$ cat src/rtl/uart_pkg.sv
// Shared UART definitions: state encoding, parity selectors and the default bit timing
// for a 100 MHz clock at 115200 baud.
package uart_pkg;

    typedef enum logic [2:0] {
        ST_IDLE,
        ST_START,
        ST_DATA,
        ST_PARITY,
        ST_STOP
    } uart_state_t;

    localparam int PAR_NONE = 0;
    localparam int PAR_ODD  = 1;
    localparam int PAR_EVEN = 2;

    localparam int CLKS_PER_BIT_DEFAULT = 868;

endpackage

$ cat src/rtl/uart_baud_tick.sv
// Bit-period counter: counts 0..CLKS_PER_BIT-1 while enabled and flags the wrap cycle.
// Shared between the transmitter and the future receiver.
module uart_baud_tick #(
    parameter int CLKS_PER_BIT = uart_pkg::CLKS_PER_BIT_DEFAULT
) (
    input  logic clk,
    input  logic rst_n,
    input  logic en,
    input  logic clr,
    output logic tick
);

    localparam int CW = (CLKS_PER_BIT > 1) ? $clog2(CLKS_PER_BIT) : 1;
    localparam logic [CW-1:0] LAST = CW'(CLKS_PER_BIT - 1);

    logic [CW-1:0] cnt;

    assign tick = en & (cnt == LAST);

    always_ff @(posedge clk or negedge rst_n) begin
        if (!rst_n) begin
            cnt <= '0;
        end else if (clr) begin
            cnt <= '0;
        end else if (en) begin
            cnt <= tick ? '0 : cnt + 1'b1;
        end
    end

endmodule

$ cat src/rtl/uart_tx_frame.sv
// UART transmit serializer: start bit, 8 data bits LSB first, optional parity, 1 or 2 stop bits.
// tx, tx_busy and tx_done are all registered.
//
//   state     | meaning
//   ----------+---------------------------------------------
//   ST_IDLE   | line high, waiting for a qualified request
//   ST_START  | start bit (tx=0), one bit period
//   ST_DATA   | data bits, LSB first, one bit period each
//   ST_PARITY | parity of the latched byte, one bit period
//   ST_STOP   | line high for STOP_BITS bit periods
module uart_tx_frame
    import uart_pkg::*;
#(
    parameter int CLKS_PER_BIT = CLKS_PER_BIT_DEFAULT,
    parameter int PARITY       = PAR_NONE,
    parameter int STOP_BITS    = 1,
    parameter int START_EDGE   = 1
) (
    input  logic       clk,
    input  logic       rst_n,
    input  logic [7:0] tx_data,
    input  logic       tx_start,
    output logic       tx,
    output logic       tx_busy,
    output logic       tx_done
);

    uart_state_t state;
    logic        start_d;
    logic        req;
    logic        tick;
    logic        baud_en;
    logic        baud_clr;
    logic [7:0]  shift;
    logic        par_bit;
    logic [2:0]  bit_idx;
    logic        stop_cnt;

    // Edge mode keeps a held button from retriggering once the frame ends.
    assign req      = (START_EDGE != 0) ? (tx_start & ~start_d) : tx_start;
    assign baud_en  = (state != ST_IDLE);
    assign baud_clr = (state == ST_IDLE);

    uart_baud_tick #(
        .CLKS_PER_BIT(CLKS_PER_BIT)
    ) u_baud_tick (
        .clk  (clk),
        .rst_n(rst_n),
        .en   (baud_en),
        .clr  (baud_clr),
        .tick (tick)
    );

    always_ff @(posedge clk or negedge rst_n) begin
        if (!rst_n) begin
            state    <= ST_IDLE;
            start_d  <= 1'b0;
            tx       <= 1'b1;
            tx_busy  <= 1'b0;
            tx_done  <= 1'b0;
            shift    <= '0;
            par_bit  <= 1'b0;
            bit_idx  <= '0;
            stop_cnt <= 1'b0;
        end else begin
            start_d <= tx_start;
            tx_done <= 1'b0;
            case (state)
                ST_IDLE: begin
                    tx <= 1'b1;
                    if (req) begin
                        shift    <= tx_data;
                        par_bit  <= (PARITY == PAR_EVEN) ? ^tx_data : ~^tx_data;
                        bit_idx  <= '0;
                        stop_cnt <= 1'b0;
                        state    <= ST_START;
                        tx_busy  <= 1'b1;
                        tx       <= 1'b0;
                    end
                end
                ST_START: begin
                    if (tick) begin
                        state <= ST_DATA;
                        tx    <= shift[0];
                    end
                end
                ST_DATA: begin
                    if (tick) begin
                        if (bit_idx == 3'd7) begin
                            if (PARITY != PAR_NONE) begin
                                state <= ST_PARITY;
                                tx    <= par_bit;
                            end else begin
                                state <= ST_STOP;
                                tx    <= 1'b1;
                            end
                        end else begin
                            bit_idx <= bit_idx + 3'd1;
                            shift   <= shift >> 1;
                            tx      <= shift[1];
                        end
                    end
                end
                ST_PARITY: begin
                    if (tick) begin
                        state <= ST_STOP;
                        tx    <= 1'b1;
                    end
                end
                ST_STOP: begin
                    if (tick) begin
                        if (STOP_BITS == 1 || stop_cnt) begin
                            state   <= ST_IDLE;
                            tx_busy <= 1'b0;
                            tx_done <= 1'b1;
                        end else begin
                            stop_cnt <= 1'b1;
                        end
                        tx <= 1'b1;
                    end
                end
                default: begin
                    state   <= ST_IDLE;
                    tx      <= 1'b1;
                    tx_busy <= 1'b0;
                end
            endcase
        end
    end

endmodule

$ cat config.mk
export PLATFORM = asap7
export DESIGN_NAME = uart_tx_frame
export DESIGN_NICKNAME = d
export VERILOG_FILES = /design/src/rtl/uart_pkg.sv /design/src/rtl/uart_baud_tick.sv /design/src/rtl/uart_tx_frame.sv
export SDC_FILE = /design/constraint.sdc
export NUM_CORES = 1
export LEC_CHECK = 0
export BUFFER_PORTS_ARGS = -buffer_cell BUFx3_ASAP7_75t_R
export CAP_MARGIN = 20
export CORE_ASPECT_RATIO = 1.2
export CORE_MARGIN = 2
export CORE_UTILIZATION = 59
export CORNER = TC
export CTS_CLUSTER_DIAMETER = 30
export CTS_CLUSTER_SIZE = 40
export DETAILED_ROUTE_END_ITERATION = 10
export PLACE_DENSITY = 0.8
export SLEW_MARGIN = 15
export SYNTH_ARGS = -nofsm -noshare
export SYNTH_HDL_FRONTEND = slang
export SYNTH_HIERARCHICAL = 1
export SYNTH_MINIMUM_KEEP_SIZE = 0
export SYNTH_SLANG_ARGS = --single-unit
$ cat constraint.sdc
# times in ps, capacitances in fF
create_clock -name clk -period 380 [get_ports clk]
set_input_delay 0 -clock clk [delete_from_list [all_inputs] [get_ports clk]]
set_output_delay 0 -clock clk [all_outputs]
set_load 0.5 [all_outputs]
$ cat asap7_excerpts/config.mk
# Some lines of asap7/config.mk
# A value set with ?= is a default, which the design's own settings replace.
export DONT_USE_CELLS          = *x1p*_ASAP7* *xp*_ASAP7*
export DONT_USE_CELLS          += SDF* ICG*
export IO_PLACER_H             ?= M4
export IO_PLACER_V             ?= M5
export PLACE_DENSITY ?= 0.60
export MIN_ROUTING_LAYER       ?= M2
export MIN_CLK_ROUTING_LAYER   ?= M4
export MAX_ROUTING_LAYER       ?= M7
$ cat asap7_excerpts/tech.lef
# Some lines of asap7/lef/asap7_tech_1x_201209.lef
LAYER M1
  TYPE ROUTING ;
  DIRECTION VERTICAL ;
  PITCH 0.036 ;
  WIDTH 0.018 ;
END M1
LAYER M2
  TYPE ROUTING ;
  DIRECTION HORIZONTAL ;
  WIDTH 0.018 ;
  PITCH 0.045 0.036 ;
END M2
LAYER M3
  TYPE ROUTING ;
  DIRECTION VERTICAL ;
  PITCH 0.036 ;
  WIDTH 0.018 ;
END M3
LAYER M4
  TYPE ROUTING ;
  DIRECTION HORIZONTAL ;
  PITCH 0.048 ;
  WIDTH 0.024 ;
END M4
LAYER M5
  TYPE ROUTING ;
  DIRECTION VERTICAL ;
  PITCH 0.048 ;
  WIDTH 0.024 ;
END M5
LAYER M6
  TYPE ROUTING ;
  DIRECTION HORIZONTAL ;
  PITCH 0.064 ;
  WIDTH 0.032 ;
END M6
LAYER M7
  TYPE ROUTING ;
  DIRECTION VERTICAL ;
  PITCH 0.064 ;
  WIDTH 0.032 ;
  TYPE ROUTING ;
  DIRECTION VERTICAL ;
END M7
# Some lines of asap7/lef/asap7sc7p5t_28_R_1x_220121a.lef
SITE asap7sc7p5t
  CLASS CORE ;
  SIZE 0.054 BY 0.270 ;
END asap7sc7p5t
$ cat asap7_excerpts/setRC.tcl
# Some lines of asap7/setRC.tcl
# Resistance in kohm and capacitance in fF, per um of wire. Final timing uses extracted values instead.
set_layer_rc -layer M2 -resistance 4.62311E-02 -capacitance 1.84542E-01
set_layer_rc -layer M3 -resistance 3.63251E-02 -capacitance 1.53955E-01
set_layer_rc -layer M4 -resistance 2.03083E-02 -capacitance 1.89434E-01
set_layer_rc -layer M5 -resistance 1.93005E-02 -capacitance 1.71593E-01
set_layer_rc -layer M6 -resistance 1.18619E-02 -capacitance 1.76146E-01
set_layer_rc -layer M7 -resistance 1.25311E-02 -capacitance 1.47030E-01
set_wire_rc -signal -resistance 3.23151E-02 -capacitance 1.73323E-01
set_wire_rc -clock -resistance 5.13971E-02 -capacitance 1.44549E-01
$ cat asap7_excerpts/cells.lib
/* Parts of the Liberty data used for synthesis and timing (excerpt, values as in the source). It
   holds, for a selection of cell families, the type with the most instances after synthesis of run
   1. It also covers part of the worst setup path after layout of run 1. Delay tables are given for
   some arcs of that path, cut to the rows and columns near its slews and loads. Of an arc's
   conditions, only those that set its delay on the path are kept. The other tables are samples, cut
   to their first index points. All files have the units and conditions of the first. Other cells,
   attributes and tables are omitted. */
/* asap7/lib/NLDM/asap7sc7p5t_AO_RVT_TT_nldm_211120.lib.gz */
library (asap7sc7p5t_AO_RVT_TT_nldm_211120) {
  delay_model : table_lookup;
  capacitive_load_unit (1,ff);
  leakage_power_unit : "1pW";
  time_unit : "1ps";
  voltage_unit : "1V";
  nom_temperature : 25;
  nom_voltage : 0.7;
  operating_conditions (PVT_0P7V_25C) {
    process : 1;
    temperature : 25;
    voltage : 0.7;
  }
  lu_table_template (delay_template_7x7_x1) {
    variable_1 : input_net_transition;
    variable_2 : total_output_net_capacitance;
  }
  cell (AO32x1_ASAP7_75t_R) {
    area : 0.11664;
    pin (Y) {
      direction : output;
      function : "(A1 * A2 * A3) + (B1 * B2)";
      timing () {
        related_pin : "B1";
        timing_sense : positive_unate;
        timing_type : combinational;
        when : "(A1 * A2 * !A3 * B2)";
        cell_rise (delay_template_7x7_x1) {
          index_1 ("20, 40, 80");
          index_2 ("0.72, 1.44, 2.88");
          values ( \
            "27.4928, 31.416, 38.1013", \
            "33.0769, 37.0781, 43.7982", \
            "40.7469, 44.8893, 51.7971" \
          );
        }
      }
    }
    pin (A1) {
      direction : input;
      capacitance : 0.502399;
      rise_capacitance : 0.498511;
      fall_capacitance : 0.502399;
    }
    pin (A2) {
      direction : input;
      capacitance : 0.416872;
      rise_capacitance : 0.416872;
      fall_capacitance : 0.413182;
    }
    pin (A3) {
      direction : input;
      capacitance : 0.465327;
      rise_capacitance : 0.465327;
      fall_capacitance : 0.461051;
    }
    pin (B1) {
      direction : input;
      capacitance : 0.443051;
      rise_capacitance : 0.443051;
      fall_capacitance : 0.443037;
    }
    pin (B2) {
      direction : input;
      capacitance : 0.401133;
      rise_capacitance : 0.401133;
      fall_capacitance : 0.395474;
    }
  }
}
/* asap7/lib/NLDM/asap7sc7p5t_INVBUF_RVT_TT_nldm_220122.lib.gz */
library (asap7sc7p5t_INVBUF_RVT_TT_nldm_211120) {
  lu_table_template (delay_template_7x7_x1) {
    variable_1 : input_net_transition;
    variable_2 : total_output_net_capacitance;
  }
  cell (BUFx2_ASAP7_75t_R) {
    area : 0.0729;
    pin (Y) {
      direction : output;
      function : "A";
      timing () {
        related_pin : "A";
        timing_sense : positive_unate;
        timing_type : combinational;
        cell_rise (delay_template_7x7_x1) {
          index_1 ("10, 20");
          index_2 ("1.44, 2.88, 5.76");
          values ( \
            "18.9382, 22.2233, 28.3809", \
            "22.2077, 25.515, 31.5351" \
          );
        }
      }
    }
    pin (A) {
      direction : input;
      capacitance : 0.534279;
      rise_capacitance : 0.534279;
      fall_capacitance : 0.53423;
    }
  }
  cell (INVx1_ASAP7_75t_R) {
    area : 0.04374;
    leakage_power () {
      value : 51.1588;
    }
    pin (Y) {
      direction : output;
      function : "!A";
    }
    pin (A) {
      direction : input;
      capacitance : 0.619928;
      rise_capacitance : 0.619928;
      fall_capacitance : 0.619647;
    }
  }
}
/* asap7/lib/NLDM/asap7sc7p5t_OA_RVT_TT_nldm_211120.lib.gz */
library (asap7sc7p5t_OA_RVT_TT_nldm_211120) {
  cell (OAI21x1_ASAP7_75t_R) {
    area : 0.11664;
    leakage_power () {
      value : 140.085;
    }
    pin (Y) {
      direction : output;
      function : "(!A1 * !A2) + (!B)";
    }
    pin (A1) {
      direction : input;
      capacitance : 1.1124;
      rise_capacitance : 1.1124;
      fall_capacitance : 1.09705;
    }
    pin (A2) {
      direction : input;
      capacitance : 0.952497;
      rise_capacitance : 0.952497;
      fall_capacitance : 0.952422;
    }
    pin (B) {
      direction : input;
      capacitance : 1.25069;
      rise_capacitance : 1.24855;
      fall_capacitance : 1.25069;
    }
  }
}
/* asap7/lib/NLDM/asap7sc7p5t_SEQ_RVT_TT_nldm_220123.lib */
library (asap7sc7p5t_SEQ_RVT_TT_nldm_220123) {
  lu_table_template (delay_template_7x7) {
    variable_1 : input_net_transition;
    variable_2 : total_output_net_capacitance;
  }
  power_lut_template (passive_power_template_7x1) {
    variable_1 : input_transition_time;
  }
  cell (DFFASRHQNx1_ASAP7_75t_R) {
    area : 0.37908;
    leakage_power () {
      value : 288.555;
    }
    pin (QN) {
      direction : output;
      function : "IQN";
      timing () {
        related_pin : "CLK";
        timing_sense : non_unate;
        timing_type : rising_edge;
        cell_rise (delay_template_7x7) {
          index_1 ("20, 40, 80");
          index_2 ("1.44, 2.88, 5.76, 11.52");
          values ( \
            "61.5683, 70.0939, 84.197, 108.496", \
            "67.1315, 75.668, 89.7751, 114.05", \
            "75.034, 83.5705, 97.6775, 121.97" \
          );
        }
      }
    }
    pin (CLK) {
      direction : input;
      capacitance : 0.462899;
      rise_capacitance : 0.462899;
      fall_capacitance : 0.461096;
      internal_power () {
        when : "(!D * !RESETN * !SETN * !QN)";
        rise_power (passive_power_template_7x1) {
          index_1 ("5, 10");
          values ( \
            "0.267014, 0.264108" \
          );
        }
      }
    }
    pin (D) {
      direction : input;
      capacitance : 0.561679;
      rise_capacitance : 0.561679;
      fall_capacitance : 0.558755;
    }
    pin (RESETN) {
      direction : input;
      capacitance : 0.73979;
      rise_capacitance : 0.73979;
      fall_capacitance : 0.737324;
    }
    pin (SETN) {
      direction : input;
      capacitance : 1.07945;
      rise_capacitance : 1.07724;
      fall_capacitance : 1.07945;
    }
    ff (IQN,IQNN) {
      clear : "!SETN";
      clocked_on : "CLK";
      next_state : "!D";
      preset : "!RESETN";
    }
  }
}
/* asap7/lib/NLDM/asap7sc7p5t_SIMPLE_RVT_TT_nldm_211120.lib.gz */
library (asap7sc7p5t_SIMPLE_RVT_TT_nldm_211120) {
  lu_table_template (delay_template_7x7_x1) {
    variable_1 : input_net_transition;
    variable_2 : total_output_net_capacitance;
  }
  cell (AND5x1_ASAP7_75t_R) {
    area : 0.11664;
    pin (Y) {
      direction : output;
      function : "(A * B * C * D * E)";
      timing () {
        related_pin : "D";
        timing_sense : positive_unate;
        timing_type : combinational;
        cell_fall (delay_template_7x7_x1) {
          index_1 ("20, 40");
          index_2 ("5.76, 11.52");
          values ( \
            "44.0862, 62.9401", \
            "50.9371, 69.7946" \
          );
        }
      }
    }
    pin (A) {
      direction : input;
      capacitance : 0.515454;
      rise_capacitance : 0.513543;
      fall_capacitance : 0.515454;
    }
    pin (B) {
      direction : input;
      capacitance : 0.467662;
      rise_capacitance : 0.467662;
      fall_capacitance : 0.45698;
    }
    pin (C) {
      direction : input;
      capacitance : 0.466734;
      rise_capacitance : 0.466734;
      fall_capacitance : 0.454886;
    }
    pin (D) {
      direction : input;
      capacitance : 0.468173;
      rise_capacitance : 0.468173;
      fall_capacitance : 0.455267;
    }
    pin (E) {
      direction : input;
      capacitance : 0.505024;
      rise_capacitance : 0.505024;
      fall_capacitance : 0.491115;
    }
  }
  cell (NAND2x2_ASAP7_75t_R) {
    area : 0.1458;
    pin (Y) {
      direction : output;
      function : "(!A) + (!B)";
      timing () {
        related_pin : "B";
        timing_sense : negative_unate;
        timing_type : combinational;
        cell_rise (delay_template_7x7_x1) {
          index_1 ("20, 40, 80");
          index_2 ("5.76, 11.52");
          values ( \
            "22.8014, 34.3481", \
            "30.0821, 42.0118", \
            "40.9095, 56.0028" \
          );
        }
      }
    }
    pin (A) {
      direction : input;
      capacitance : 1.92205;
      rise_capacitance : 1.92205;
      fall_capacitance : 1.84754;
    }
    pin (B) {
      direction : input;
      capacitance : 2.03952;
      rise_capacitance : 2.03814;
      fall_capacitance : 2.03952;
    }
  }
  cell (NOR2x1_ASAP7_75t_R) {
    area : 0.08748;
    pin (Y) {
      direction : output;
      function : "(!A * !B)";
      timing () {
        related_pin : "A";
        timing_sense : negative_unate;
        timing_type : combinational;
        cell_fall (delay_template_7x7_x1) {
          index_1 ("20, 40, 80");
          index_2 ("0.72, 1.44");
          values ( \
            "13.661, 16.4268", \
            "18.1092, 21.9899", \
            "24.4864, 29.4085" \
          );
        }
      }
    }
    pin (A) {
      direction : input;
      capacitance : 1.00136;
      rise_capacitance : 0.963743;
      fall_capacitance : 1.00136;
    }
    pin (B) {
      direction : input;
      capacitance : 1.01718;
      rise_capacitance : 1.01718;
      fall_capacitance : 1.01471;
    }
  }
  cell (OR3x1_ASAP7_75t_R) {
    area : 0.08748;
    leakage_power () {
      value : 98.7865;
    }
    pin (Y) {
      direction : output;
      function : "(A) + (B) + (C)";
    }
    pin (A) {
      direction : input;
      capacitance : 0.591509;
      rise_capacitance : 0.591509;
      fall_capacitance : 0.589412;
    }
    pin (B) {
      direction : input;
      capacitance : 0.553062;
      rise_capacitance : 0.541743;
      fall_capacitance : 0.553062;
    }
    pin (C) {
      direction : input;
      capacitance : 0.553348;
      rise_capacitance : 0.540973;
      fall_capacitance : 0.553348;
    }
  }
  cell (OR3x2_ASAP7_75t_R) {
    area : 0.10206;
    pin (Y) {
      direction : output;
      function : "(A) + (B) + (C)";
      timing () {
        related_pin : "A";
        timing_sense : positive_unate;
        timing_type : combinational;
        cell_fall (delay_template_7x7_x1) {
          index_1 ("10, 20, 40, 80");
          index_2 ("5.76, 11.52");
          values ( \
            "44.5326, 55.5677", \
            "47.1283, 58.1856", \
            "53.2146, 64.2504", \
            "63.5344, 74.794" \
          );
        }
      }
    }
    pin (A) {
      direction : input;
      capacitance : 0.59146;
      rise_capacitance : 0.59146;
      fall_capacitance : 0.590717;
    }
    pin (B) {
      direction : input;
      capacitance : 0.551112;
      rise_capacitance : 0.539741;
      fall_capacitance : 0.551112;
    }
    pin (C) {
      direction : input;
      capacitance : 0.58047;
      rise_capacitance : 0.568895;
      fall_capacitance : 0.58047;
    }
  }
}
* Word level (Yosys, flattened, before mapping) *
Index checks and enable logic that the tools add are counted.

cells by class
  $add $sub $neg = 2
  eq/ne operators = 14
  muxes and demuxes = 29
  bitwise operators = 4
  reductions and logical operators = 10

operators by type and width
  cell                                                   count
  two-way mux 10 bit                                     3
  two-way mux 3 bit                                      9
  two-way mux 8 bit                                      3
  one-hot mux 8 bit (2 select lines)                     1
  one-hot mux 3 bit (5 select lines)                     1
  adder 10 x 1 -> 10 bit, second input constant          1
  equality test 10 bit, second input constant            1
  inequality test 2 x 1 -> 1 bit, second input constant  5
  two-way mux 1 bit                                      9
  equality test 3 x 2 -> 1 bit, second input constant    2
  equality test 3 bit, second input constant             2
  inequality test 2 bit, second input constant           3
  one-hot mux 3 bit (2 select lines)                     1
  AND reduction 3 bit                                    2
  AND reduction 6 bit                                    1
  one-hot mux 1 bit (4 select lines)                     1
  AND reduction 4 bit                                    1
  nonzero test 2 bit                                     2
  adder 3 x 1 -> 3 bit, second input constant            1
  equality test 3 x 1 -> 1 bit, second input constant    1
  zero test 3 bit                                        1
  one-hot mux 1 bit (3 select lines)                     1
  nonzero test 3 bit                                     1
  OR reduction 3 bit                                     1
  other kinds (3)                                        5

storage, ports and cells
  flip-flop bits (word level) = 28
  bits of input ports = 11
  output and inout port bits = 3
  word-level logic and storage cells = 67

* Depth between registers and ports, before layout *
Gate-level depths: netlist of run 1.

  word-level depth = 5
  mapped depth = 9
  gate-level depth less buffers = 7

* By module *
The synthesis of run 1 kept the hierarchy.

modules (own cells, without submodules)
  module          instances  cells each  area each (um2)  sequential area each (um2)
  uart_tx_frame   1          106         15.469           6.823
  uart_baud_tick  1          59          8.471            3.791

* Worst setup path before layout of run 1 *
OpenSTA, ideal clock, no wires.

  path kind = register -> register
  start = reg state[0]
  end = reg state[2]
  arrival time = 307.0 ps
  data required time = 357.6 ps
  path slack = 50.6 ps
  stages on the path, launching flop included = 10
  clock period less this slack = 329.4 ps
  cell sequence = DFFASRHQNx1 -> BUFx6f -> NAND3x1 -> AND5x1 -> AND2x2 -> BUFx2 -> INVx1 -> AO21x1 -> OR3x1 -> NAND2x1

on the way
  longest elaborated chain between the ends = 4
  elaborated cells on any way between the ends = 15

ends and longest elaborated chain
  element                                          RTL line              text
  start, declared                                  uart_tx_frame.sv:28   uart_state_t state;
  start signal, assigned                           uart_tx_frame.sv:56   state <= ST_IDLE;
  start signal, assigned                           uart_tx_frame.sv:76   state <= ST_START;
  start signal, assigned                           uart_tx_frame.sv:83   state <= ST_DATA;
  nonzero test 3 bit (*)                           uart_tx_frame.sv:41   assign baud_en = (state != ST_IDLE);
  named net baud_en                                uart_tx_frame.sv:32   logic baud_en;
  AND 1 bit (*)                                    uart_baud_tick.sv:18  assign tick = en & (cnt == LAST);
  named net tick                                   uart_tx_frame.sv:31   logic tick;
  inequality test 2 x 1 -> 1 bit (no source line)  n/a
  AND reduction 6 bit (no source line) (*)         n/a

The timed path passes the listed nets; every way through them passes the cells marked *.
A chain may end at the register's enable or synchronous reset.

* Final worst setup path of run 1 *
  start = reg u_baud_tick.cnt[0]
  end = reg shift[7]

on the way
  longest elaborated chain between the ends = 4

ends and longest elaborated chain
  element                                          RTL line              text
  start, declared                                  uart_baud_tick.sv:16  logic [CW-1:0] cnt;
  start signal, assigned                           uart_baud_tick.sv:26  cnt <= tick ? '0 : cnt + 1'b1;
  equality test 10 bit                             uart_baud_tick.sv:18
  AND 1 bit                                        uart_baud_tick.sv:18
  named net tick                                   uart_tx_frame.sv:31
  inequality test 2 x 1 -> 1 bit (no source line)  n/a
  AND reduction 4 bit (no source line)             n/a
  end signal, assigned                             uart_tx_frame.sv:72   shift <= tx_data;
  end signal, assigned                             uart_tx_frame.sv:99   shift <= shift >> 1;
  end, declared                                    uart_tx_frame.sv:34   logic [7:0] shift;

The timed path passes the listed nets, and every way through them passes these cells.

* Use of the excerpt's cells after synthesis of run 1 *
instances and area
  cell                           count  area (um2)
  DFFASRHQNx1                    28     10.614
  INVx1                          17     0.744
  OR3x1                          15     1.312
  OAI21x1                        11     1.283
  NOR2x1                         5      0.437
  BUFx2                          4      0.292
  NAND2x2                        2      0.292
  AND5x1                         2      0.233
  AO32x1                         2      0.233
  OR3x2                          1      0.102
  types not in the excerpt (21)  78     8.398
  all cells                      165    23.940

* Cell delays on the worst setup path of the routed design of run 1 *
Loads are pin plus wire capacitance. Wire resistance can move a delay away from a plain table lookup.

start of the path
  path kind = register -> register
  clock arrival at the launching flip-flop = 52.4 ps

arc by arc
  cell         arc        edge in and out  input wire delay (ps)  input transition (ps)  output load (fF)  arc delay (ps)
  DFFASRHQNx1  CLK -> QN  rise -> rise     0.0                    46.5                   4.72              85.8
  NOR2x1       A -> Y     rise -> fall     0.1                    57.0                   1.17              23.5
  AND5x1       D -> Y     fall -> fall     0.1                    23.3                   1.78              32.1
  AND2x2       A -> Y     fall -> fall     0.1                    16.4                   7.20              34.4
  OR3x2        A -> Y     fall -> fall     1.3                    30.8                   6.44              51.5
  NAND2x2      B -> Y     fall -> rise     0.4                    32.9                   9.49              34.9
  AO32x1       B1 -> Y    rise -> rise     0.7                    53.9                   0.69              35.6
  BUFx2        A -> Y     rise -> rise     0.1                    14.7                   0.79              19.0

end of the path
  arrival time = 371.9 ps
  data required time = 416.9 ps
  path slack = 45.0 ps

==> key figures, run 1 <==
Run status
  – Status: completed

Power
  – Cell Pwr Density: around 3800 nW/µm²
  – Combinational share of power: 9.2%
  – Clk pwr share: roughly 38%
  – Switching Fraction: around 27%
  – Max IR drop VDD: 2220 µV
  – Sequential power share: 53.2%
  – Leak: approximately 0.024 µW
  – Int Power: just over 80 µW
  – Pwr Total: 111 µW
  – Switching power: just over 30 µW

Clock network
  – Post-CTS Setup Bufs: 0
  – Clk Latency, worst-skew pair: between 50 and 60 ps
  – CTS root buf: BUFx2
  – Htree depth: 1
  – CTS tree: built
  – Sink Count: 28
  – CTS clock-pin slew for the worst setup and hold paths: about 46 ps
  – Number of buffers created by CTS: 3
  – Max Buffers Root-to-Sink: 2

Global routing
  – Vias in the first global route: about 1,700
  – Largest net degree at the start of global routing: 29
  – Gr ovfl total: 0
  – First-pass GRT wire length: roughly 730 µm
  – Gr usage total: 4.92%

Flow run
  – Max-cap violations: 0

Timing
  – Final slew viol count: 0
  – Post-Route Setup TNS: 0 ps
  – Fmax achieved: 2.98 GHz
  – RSZ-0062 raised after global routing: no
  – Slew HR: between 50% and 60%
  – Worst Max-Slew Pin Slew: between 100 and 150 ps
  – Final setup viols: 0
  – Crit path time final: approximately 340 ps
  – Period utilization: 88.2%
  – Final hold slack: 2.50 ps
  – Final hold viol count: 0
  – Clock skew: about 6.4 ps

Yosys
  – Ys async rst share: 100%
  – Ys Warns: 33
  – Ys flop type: DFFASRHQNx1
  – Main area contributors after synthesis: DFFASRHQNx1 (44%), OR3x1 (5.5%), OAI21x1 (5.4%), AOI21x1 (4.4%), AND2x2 (3.7%)
  – Post-Syn Instances: between 150 and 200
  – Cell taking the most area after synthesis: DFFASRHQNx1
  – Cell Area, Synth: between 20 and 25 µm²
  – Seq/Total Area, Yosys: between 40% and 50%
  – Post-synthesis register bit count: 28
  – Mapped Avg Cell Area: between 0.1 and 0.15 µm²
  – Synth cell types: 31
  – Area share of the largest cell type after synthesis: 44.3%

Placed design
  – Buffers on Ports: 13
  – GPL Wtd Cong: around 0.49
  – Detail Placement HPWL: around 320 µm

Detailed routing
  – First drt pass iteration count: 2
  – Routed Antenna Nets: 0
  – # DRC: 0
  – Vias per inst: 6.29
  – M2 Wirelength: ~140 µm
  – Iteration-0 DRC Markers: 39
  – DR WL M3: 239 µm
  – Final wirelength: roughly 420 µm
  – DR WL M4: roughly 23 µm
  – WL/cell: 1.53 µm
  – Via count: 1,712

Floorplanning
  – Rows: 25
  – Die height: approximately 11 µm
  – Boundary Pins: 14
  – Die boundary width: just under 10 µm
  – Core ar.: 38.6 µm²
  – Full die area: ~110 µm²
  – Initial core utilization: between 60% and 70%

Critical path
  – Startpoint class of the critical path: flop
  – Worst setup EP type: flop
  – Bufs and invs on worst path: 1
  – Worst path max stage delay: about 86 ps
  – WS Path Type: reg2reg
  – CP top delay family: simple AND/OR/NAND/NOR gates
  – Max stage delay cell, worst path: DFFASRHQNx1
  – Critical Path AT: 372 ps
  – Worst-path maximum fanout: 10
  – WP data required: roughly 420 ps
  – Crit-path cells: NOR2x1 -> AND5x1 -> AND2x2 -> OR3x2 -> NAND2x2 -> AO32x1 -> BUFx2

Worst hold path
  – Worst min path class: in2async

Finish
  – Antenna Cells: 0
  – Layout area overhead: 20.8%
  – Share of cells above drive strength 1: about a third
  – Utilization after layout: between 70% and 80%
  – Nets: between 200 and 250
## worst min-delay path: cells and delay by family
family | cells | cell delay, ps
buf+inv | 4 | 97
## layer usage
| layer | vias to the layer above | share of wire (%) | GRT usage [%] |
|---|---|---|---|
| M5 | 0 | 2.9 | 1.47 |
| M4 | 14 | 5.5 | 0.886 |
| M1 | 663 | - | - |
| M6 | 0 | 0 | 0 |
| M2 | 962 | 34 | 9.71 |
| M3 | 73 | 58 | 11.4 |
| M7 | - | 0 | 0 |
## cells in the final DEF, fill, tap and decap left out, types with 9 or more instances in the layout
cell,n
AOI21x1,9
OR3x1,15
BUFx2,20
TIEHIx1,28
OAI21x1,11
BUFx3,17
INVx1,17
AND2x2,10
DFFASRHQNx1,28
## Yosys cell counts (4+ instances only)
cell type	instances
DFFASRHQNx1	28
INVx1	17
OR3x1	15
OAI21x1	11
AND2x2	10
AOI21x1	9
AND3x1	6
AND4x2	6
NAND2x1	6
OR4x1	6
AO21x1	5
NOR2x1	5
BUFx2	4
OR2x2	4
## power by group through the flow
stage	sequential [µW]	clock [µW]	combinational (µW)
after floorplan	61.6	0	2.89
after global placement	61.6	0	7.29
after detailed placement	61.6	0	7.34
final	59.2	41.9	10.2
after global routing	59.2	45.4	11.0
after CTS	59.2	42.6	10.1
## flip-flops by register name, indices dropped and copies added, names as in the netlist
signal,count
u_baud_tick/cnt,10
shift,8
bit_idx,3
state,3
start_d,1
tx,1
tx_busy,1
tx_done,1
## repair_timing
item	in CTS	in global routing
hold buffers	17	0
resized for setup	0	0
hold endpoints to repair	37	0
## kinds of logic after synthesis
logic type             Yosys count  share of synthesized area [%]
buffers and inverters           24                           6.15
XOR/XNOR                         6                           4.02
AO/OA/AOI/OAI                   35                           16.5
flip-flops                      28                           44.3
AND/OR/NAND/NOR                 70                           28.6
other                            2                          0.365
## per-stage QoR
stage | instance area [µm²] | instances | setup slack [ps]
5_1_grt | 28.9 | 272 | 35.1
4_1_cts | 28.9 | 272 | 49.3
3_3_place_gp | 27.3 | 251 | 77.8
3_5_place_dp | 27.3 | 251 | 71.8
6_report | 28.9 | 272 | 45.0
2_1_floorplan | 25.1 | 191 | 50.6
## final timing paths
| kind | cells after the start | end | slack [ps] | start |
|---|---|---|---|---|
| worst min-delay path | 4 | state[2] | 3 | rst_n |
| worst max register to register | 7 | shift[7] | 45 | u_baud_tick/cnt[0] |
| worst min register to register | 1 | shift[3] | 55 | shift[3] |
| worst max-delay path | 7 | shift[7] | 45 | u_baud_tick/cnt[0] |
| max in group asynchronous | 4 | tx | 316 | rst_n |
| min in group clk | 5 | shift[2] | 4 | tx_data[2] |
## area by class of cell
cell class,count,area [µm²]
Sequential cell,28,10.6
Timing Repair Buffer,34,2.73
Tap cell,50,1.46
Multi-Input combinational cell,111,11.8
Tie cell,28,1.22
Inverter,17,0.744
Clock buffer,4,0.394
Fill cell,206,9.71
Note: power is estimated with default switching activity, not from simulation.
==> run 2, diff against run 1 <==
- ABC_AREA: unset -> 1
- CORE_UTILIZATION: 59 -> 61
- GPL_ROUTABILITY_DRIVEN: unset -> 1
- PLACE_DENSITY: 0.8 -> unset
- PLACE_DENSITY_LB_ADDON: unset -> 0.2
==> run 2 against run 1 <==
Net effect: utilization is 2.7 points higher; clock power is 11% lower; synthesized cell count is 36% higher; die area is 10% higher; combinational power is 20% higher; largest cell class unchanged; largest power group unchanged.
==> key figures, run 2 <==
Clock network
  – Number of buffers created by CTS: 3
  – Max Buffers Root-to-Sink: 2
  – Htree depth: 1
  – Sink Count: 28
  – CTS tree: built
  – Clk Latency, worst-skew pair: about 56 ps
  – CTS root buf: BUFx2
  – CTS clock-pin slew for the worst setup and hold paths: approximately 53 ps

Floorplanning
  – Boundary Pins: 14
  – Die boundary width: around 10 µm
  – Initial core utilization: between 60% and 70%
  – Die height: around 12 µm
  – Core ar.: 45.3 µm²
  – Full die area: 119 µm²
  – Rows: 27

Finish
  – Share of cells above drive strength 1: between 20% and 30%
  – Leading cell type in the layout, fill and taps excluded: INVx1
  – Post-Layout Cell Count: 349
  – Most flop-heavy register: u_baud_tick/cnt
  – Final instance area: ~35 µm²
  – Largest register FFs: 10
  – Nets: roughly 310
  – Largest registers: u_baud_tick/cnt (10), shift (8)
  – Antenna Cells: 0
  – Commonest cells after routing, fill and taps aside: INVx1 (38), NOR2x1 (36), DFFASRHQNx1 (28), TIEHIx1 (28), NAND2x1 (27)
  – Layout area overhead: 21.7%

Critical path
  – Critical Path AT: ~400 ps
  – Worst Setup SP: state[0]
  – Worst setup EP type: flop
  – Reg2reg path depth: 12
  – WP data required: 418 ps
  – Worst path max stage delay: approximately 85 ps
  – Max stage delay cell, worst path: DFFASRHQNx1
  – R2r startpoint: state[0]
  – Reg2Reg Setup Slack: approximately 18 ps
  – Crit-path cells: NAND2x2 -> NOR2x2 -> INVx1 -> NAND2x1 -> NOR2x1 -> NAND2x1 -> NOR2x1 -> INVx1 -> NAND2x1 -> BUFx3 -> AOI21x1 -> NOR2x1
  – Startpoint class of the critical path: flop
  – WS Path Type: reg2reg
  – Worst-path maximum fanout: 10

Timing
  – RSZ-0062 raised after global routing: no
  – Post-route setup slack: about 18 ps
  – Worst Max-Slew Pin Slew: ~130 ps
  – Period utilization: 95.3%
  – Slew HR: 59.5%
  – Final hold viol count: 0
  – Final hold slack: ~0.37 ps
  – Crit path time final: roughly 360 ps
  – Fmax achieved: about 2.8 GHz
  – Clock skew: between 7 and 8 ps
  – Final slew viol count: 0
  – Final setup viols: 0

Placed design
  – Buffers on Ports: 13
  – Placed Cells incl. Taps: between 300 and 400
  – Placed Area: 32.7 µm²
  – GPL Wtd Cong: about 0.54
  – Detail Placement HPWL: 358 µm
  – Place WS: -3.35 ps

Yosys
  – Post-Syn Instances: 225
  – Cell Area, Synth: between 20 and 30 µm²
  – Commonest cells in the netlist: INVx1 (38), NOR2x1 (36), DFFASRHQNx1 (28)
  – Seq/Total Area, Yosys: 36.8%
  – Ys flop type: DFFASRHQNx1
  – Ys async rst share: 100%
  – Post-synthesis register bit count: 28
  – Most frequent cell after synthesis: INVx1
  – Mapped Avg Cell Area: 0.128 µm²
  – Synth cell types: 27
  – Cell taking the most area after synthesis: DFFASRHQNx1
  – Ys Warns: 33
  – Area share of the largest cell type after synthesis: between 30% and 40%
  – Main area contributors after synthesis: DFFASRHQNx1 (37%), NOR2x1 (11%), AOI21x1 (8.5%), NAND2x1 (8.2%), INVx1 (5.8%)

Power
  – Cell Pwr Density: between 2000 and 3000 nW/µm²
  – Max IR drop VDD: around 1300 µV
  – Leak: 0.0299 µW
  – Pwr Total: between 100 and 150 µW

Detailed routing
  – First drt pass iteration count: 3
  – Final wirelength: ~490 µm
  – # DRC: 0
  – Iteration-0 DRC Markers: 43
  – Via count: 1,956
  – Vias per inst: between 5 and 6
  – WL/cell: 1.39 µm
  – Routed Antenna Nets: 0

Run status
  – Status: completed

Global routing
  – Largest net degree at the start of global routing: 29
  – Vias in the first global route: between 1,500 and 2,000
  – Gr usage total: ~5.3%
  – First-pass GRT wire length: approximately 850 µm
  – Gr ovfl total: 0

Flow run
  – Max-cap violations: 0

Worst hold path
  – Worst min path class: in2async
run 2: worst max-delay path: cells and delay by family (launching register included):
kind	cells	cell delay [ps]
compound gates	1	18
buf+inv	3	84
flops	1	85
simple gates	8	153
run 2: report_power, final:
part	switching, µW	internal, µW	leakage (µW)
sequential	0.0656	54.2	0.00446
combinational	6.07	6.08	0.0252
clock	28.0	9.41	0.000281
run 2: layer usage:
layer,global-route usage [%],up-vias,wire (µm)
M6,0,0,0
M3,11.8,78,265
M2,10.5,1065,173
M1,-,802,-
M5,1.10,0,6
M4,1.76,11,39
M7,0,-,0
run 2: logic make-up (layout without fill, tap and decap cells):
kind of cell,count (synthesis),in the layout,share of synthesized area (%)
and+or+nand+nor,98,98,34.5
DFF,28,28,36.8
xor gates and xnor gates,1,1,0.556
AOI/OAI and AO/OA,47,47,18.6
buffers and inverters,49,93,9.24
other,2,28,0.303
run 2: repair_timing:
| item | 4_1_cts | 5_1_grt |
|---|---|---|
| setup endpoints to repair | 11 | 5 |
| pin swaps | 0 | 1 |
| hold buffers | 23 | 0 |
| resized for setup | 1 | 0 |
| hold endpoints to repair | 38 | 0 |
| setup buffers | 0 | 2 |
run 2: metrics by stage:
step           setup TNS (ps)  util [%]
6_report                    0      77.6
5_1_grt                     0      77.6
4_1_cts                     0      76.9
3_5_place_dp            -10.4      72.3
3_3_place_gp                0      72.3
2_1_floorplan               0         -
run 2: area by class of cell:
class,count,area [µm²]
fill,233,10.1
tap,54,1.57
multi-input combinational,146,15.6
tie,28,1.22
clock inverter,1,0.0729
timing repair buffer,45,3.72
sequential,28,10.6
clock buffer,3,0.219
inverter,44,2.07
run 2: worst paths after layout:
kind | end
max in group asynchronous | tx
min in group clk | shift[7]
worst max register to register | shift[6]
worst min register to register | tx_busy
worst min-delay path | u_baud_tick/cnt[1]
worst max-delay path | shift[6]
==> run 3, diff against run 2 <==
- BUFFER_PORTS_ARGS: -buffer_cell BUFx3_ASAP7_75t_R -> -buffer_cell BUFx2_ASAP7_75t_R
==> run 3 against run 2 <==
Net effect: sequential share of layout area rose by 0.36 points; count of clock-buffer cells in the layout unchanged; sequential power barely moved; worst setup slack better by 3.1 ps; critical path type unchanged; largest cell class unchanged.
==> key figures, run 3 (synthesis gave the netlist of run 2 again) <==
Floorplanning
  – Boundary Pins: 14
  – Core ar.: 45.3 µm²
  – Die height: between 10 and 15 µm
  – Initial core utilization: 63.8%
  – Die boundary width: between 10 and 15 µm
  – Rows: 27
  – Full die area: 119 µm²

Critical path
  – WP data required: approximately 420 ps
  – Reg2Reg Setup Slack: 21 ps
  – Worst-path maximum fanout: 10
  – WS Path Type: reg2reg
  – Worst path max stage delay: 84 ps
  – Critical Path AT: slightly below 400 ps
  – Startpoint class of the critical path: flop
  – Reg2reg path depth: 12
  – Max stage delay cell, worst path: DFFASRHQNx1
  – Worst Setup SP: state[0]
  – R2r startpoint: state[0]
  – Setup crit end: shift[6]
  – Crit-path cells: NAND2x2 -> NOR2x2 -> INVx1 -> NAND2x1 -> NOR2x1 -> NAND2x1 -> NOR2x1 -> INVx1 -> NAND2x1 -> BUFx3 -> AOI21x1 -> NOR2x1
  – FF-to-FF End: shift[6]
  – CP Depth: 12
  – CP top delay family: simple AND/OR/NAND/NOR gates
  – Worst setup EP type: flop
  – Bufs and invs on worst path: 3

Clock network
  – CTS root buf: BUFx2
  – Number of buffers created by CTS: 3
  – Clk Latency, worst-skew pair: ~50 ps
  – Htree depth: 1
  – Sink Count: 28
  – Max Buffers Root-to-Sink: 2
  – CTS tree: built
  – CTS clock-pin slew for the worst setup and hold paths: 45 ps

Timing
  – Period utilization: between 90% and 100%
  – Slew HR: 61.3%
  – Final hold viol count: 0
  – Final slew viol count: 0
  – Final setup viols: 0
  – Clock skew: 4.86 ps
  – RSZ-0062 raised after global routing: no
  – Worst Max-Slew Pin Slew: about 120 ps
  – Fmax achieved: between 2 and 3 GHz
  – Crit path time final: roughly 360 ps
  – Post-Route Setup TNS: 0 ps

Global routing
  – Gr usage total: just over 5%
  – Gr ovfl total: 0
  – Vias in the first global route: 1,906
  – First-pass GRT wire length: between 800 and 900 µm
  – Largest net degree at the start of global routing: 29

Detailed routing
  – Final wirelength: between 400 and 500 µm
  – First drt pass iteration count: 4
  – Via count: approximately 2,000
  – WL/cell: approximately 1.4 µm
  – Iteration-0 DRC Markers: 29
  – # DRC: 0
  – Vias per inst: around 5.6
  – Routed Antenna Nets: 0

Power
  – Combinational share of power: between 10% and 20%
  – Leak: roughly 0.029 µW
  – Sequential power share: 54.9%
  – Int Power: roughly 68 µW
  – Cell Pwr Density: between 2000 and 3000 nW/µm²
  – Pwr Total: 98.9 µW
  – Max IR drop VDD: 1240 µV
  – Switching Fraction: 31.2%
  – Clk pwr share: between 30 and 40%
  – Switching power: between 30 and 40 µW

Finish
  – Layout area overhead: 20.3%
  – Largest registers: u_baud_tick/cnt (10), shift (8)
  – # fillers: roughly 250
  – Utilization after layout: about 77%
  – Share of cells above drive strength 1: about 28%
  – Final instance area: ~35 µm²
  – Commonest cells after routing, fill and taps aside: BUFx2 (39), INVx1 (38), NOR2x1 (36), DFFASRHQNx1 (28), TIEHIx1 (28)
  – Antenna Cells: 0
  – Largest register FFs: 10
  – Nets: 306
  – Most flop-heavy register: u_baud_tick/cnt
  – Leading cell type in the layout, fill and taps excluded: BUFx2
  – Multi-input gate area: 15.6 µm²
  – Storage cell area: ~11 µm²

Flow run
  – Max-cap violations: 0

Worst hold path
  – Worst min path class: in2reg

Placed design
  – Placed Area: 32.5 µm²
  – Detail Placement HPWL: between 300 and 400 µm
  – Buffers on Ports: 13
  – GPL Wtd Cong: around 0.54

Run status
  – Status: completed
[run 3: per-layer routing]
metal / global-route usage [%] / vias up / routed length, µm
M1: - / 799 / -
M3: 12.0 / 81 / 264
M4: 1.73 / 9 / 36
M2: 9.72 / 1053 / 161
M5: 1.03 / 0 / 6
M6: 0 / 0 / 0
M7: 0 / - / 0
[run 3: timing repair]
item	CTS	global route
setup buffers	0	1
resized for setup	1	0
pin swaps	0	1
endpoints found under the setup margin	11	3
hold endpoints to repair	37	0
hold buffers	23	0
[run 3: worst min-delay path: stages]
cell and delay (ps):
BUFx2 15, BUFx2 17, BUFx2 17, INVx1 8, OR4x1 17, OAI21x1 8
[run 3: worst min-delay path by stage]
stage                     startpoint  endpoint  slack, ps  depth (start not counted)
after floorplan                rst_n        tx        -27                          0
final                     tx_data[7]  shift[7]          7                          6
after detailed placement    tx_start   start_d          8                          1
after CTS                 tx_data[7]  shift[7]          7                          6
after global routing        tx_start   start_d          7                          5
after global placement      tx_start   start_d          8                          1
[run 3: cell type report]
type | count | share of cell area, %
inverter | 44 | 5.96
multi-input combinational | 146 | 45.0
sequential | 28 | 30.6
timing repair buffer | 44 | 9.74
tap | 54 | 4.54
tie | 28 | 3.53
clock buffer | 3 | 0.630
[run 3: through the flow]
stage / worst slack [ps] / hold WS [ps] / cells
6_report: 20.9 / 7.45 / 347
5_1_grt: 4.47 / 7.20 / 347
4_1_cts: 18.6 / 7.24 / 346
3_5_place_dp: -3.08 / 7.64 / 320
3_3_place_gp: 5.09 / 7.55 / 320
2_1_floorplan: 5.61 / -26.7 / 251
[run 3: power by group through the flow]
stage | clock network, µW | registers [µW] | logic [µW]
6_report | 33.1 | 54.3 | 11.5
5_1_grt | 36.5 | 54.3 | 12.2
4_1_cts | 33.8 | 54.3 | 11.2
3_5_place_dp | 0 | 56.5 | 7.33
3_3_place_gp | 0 | 56.5 | 7.32
2_1_floorplan | 0 | 56.5 | 3.74
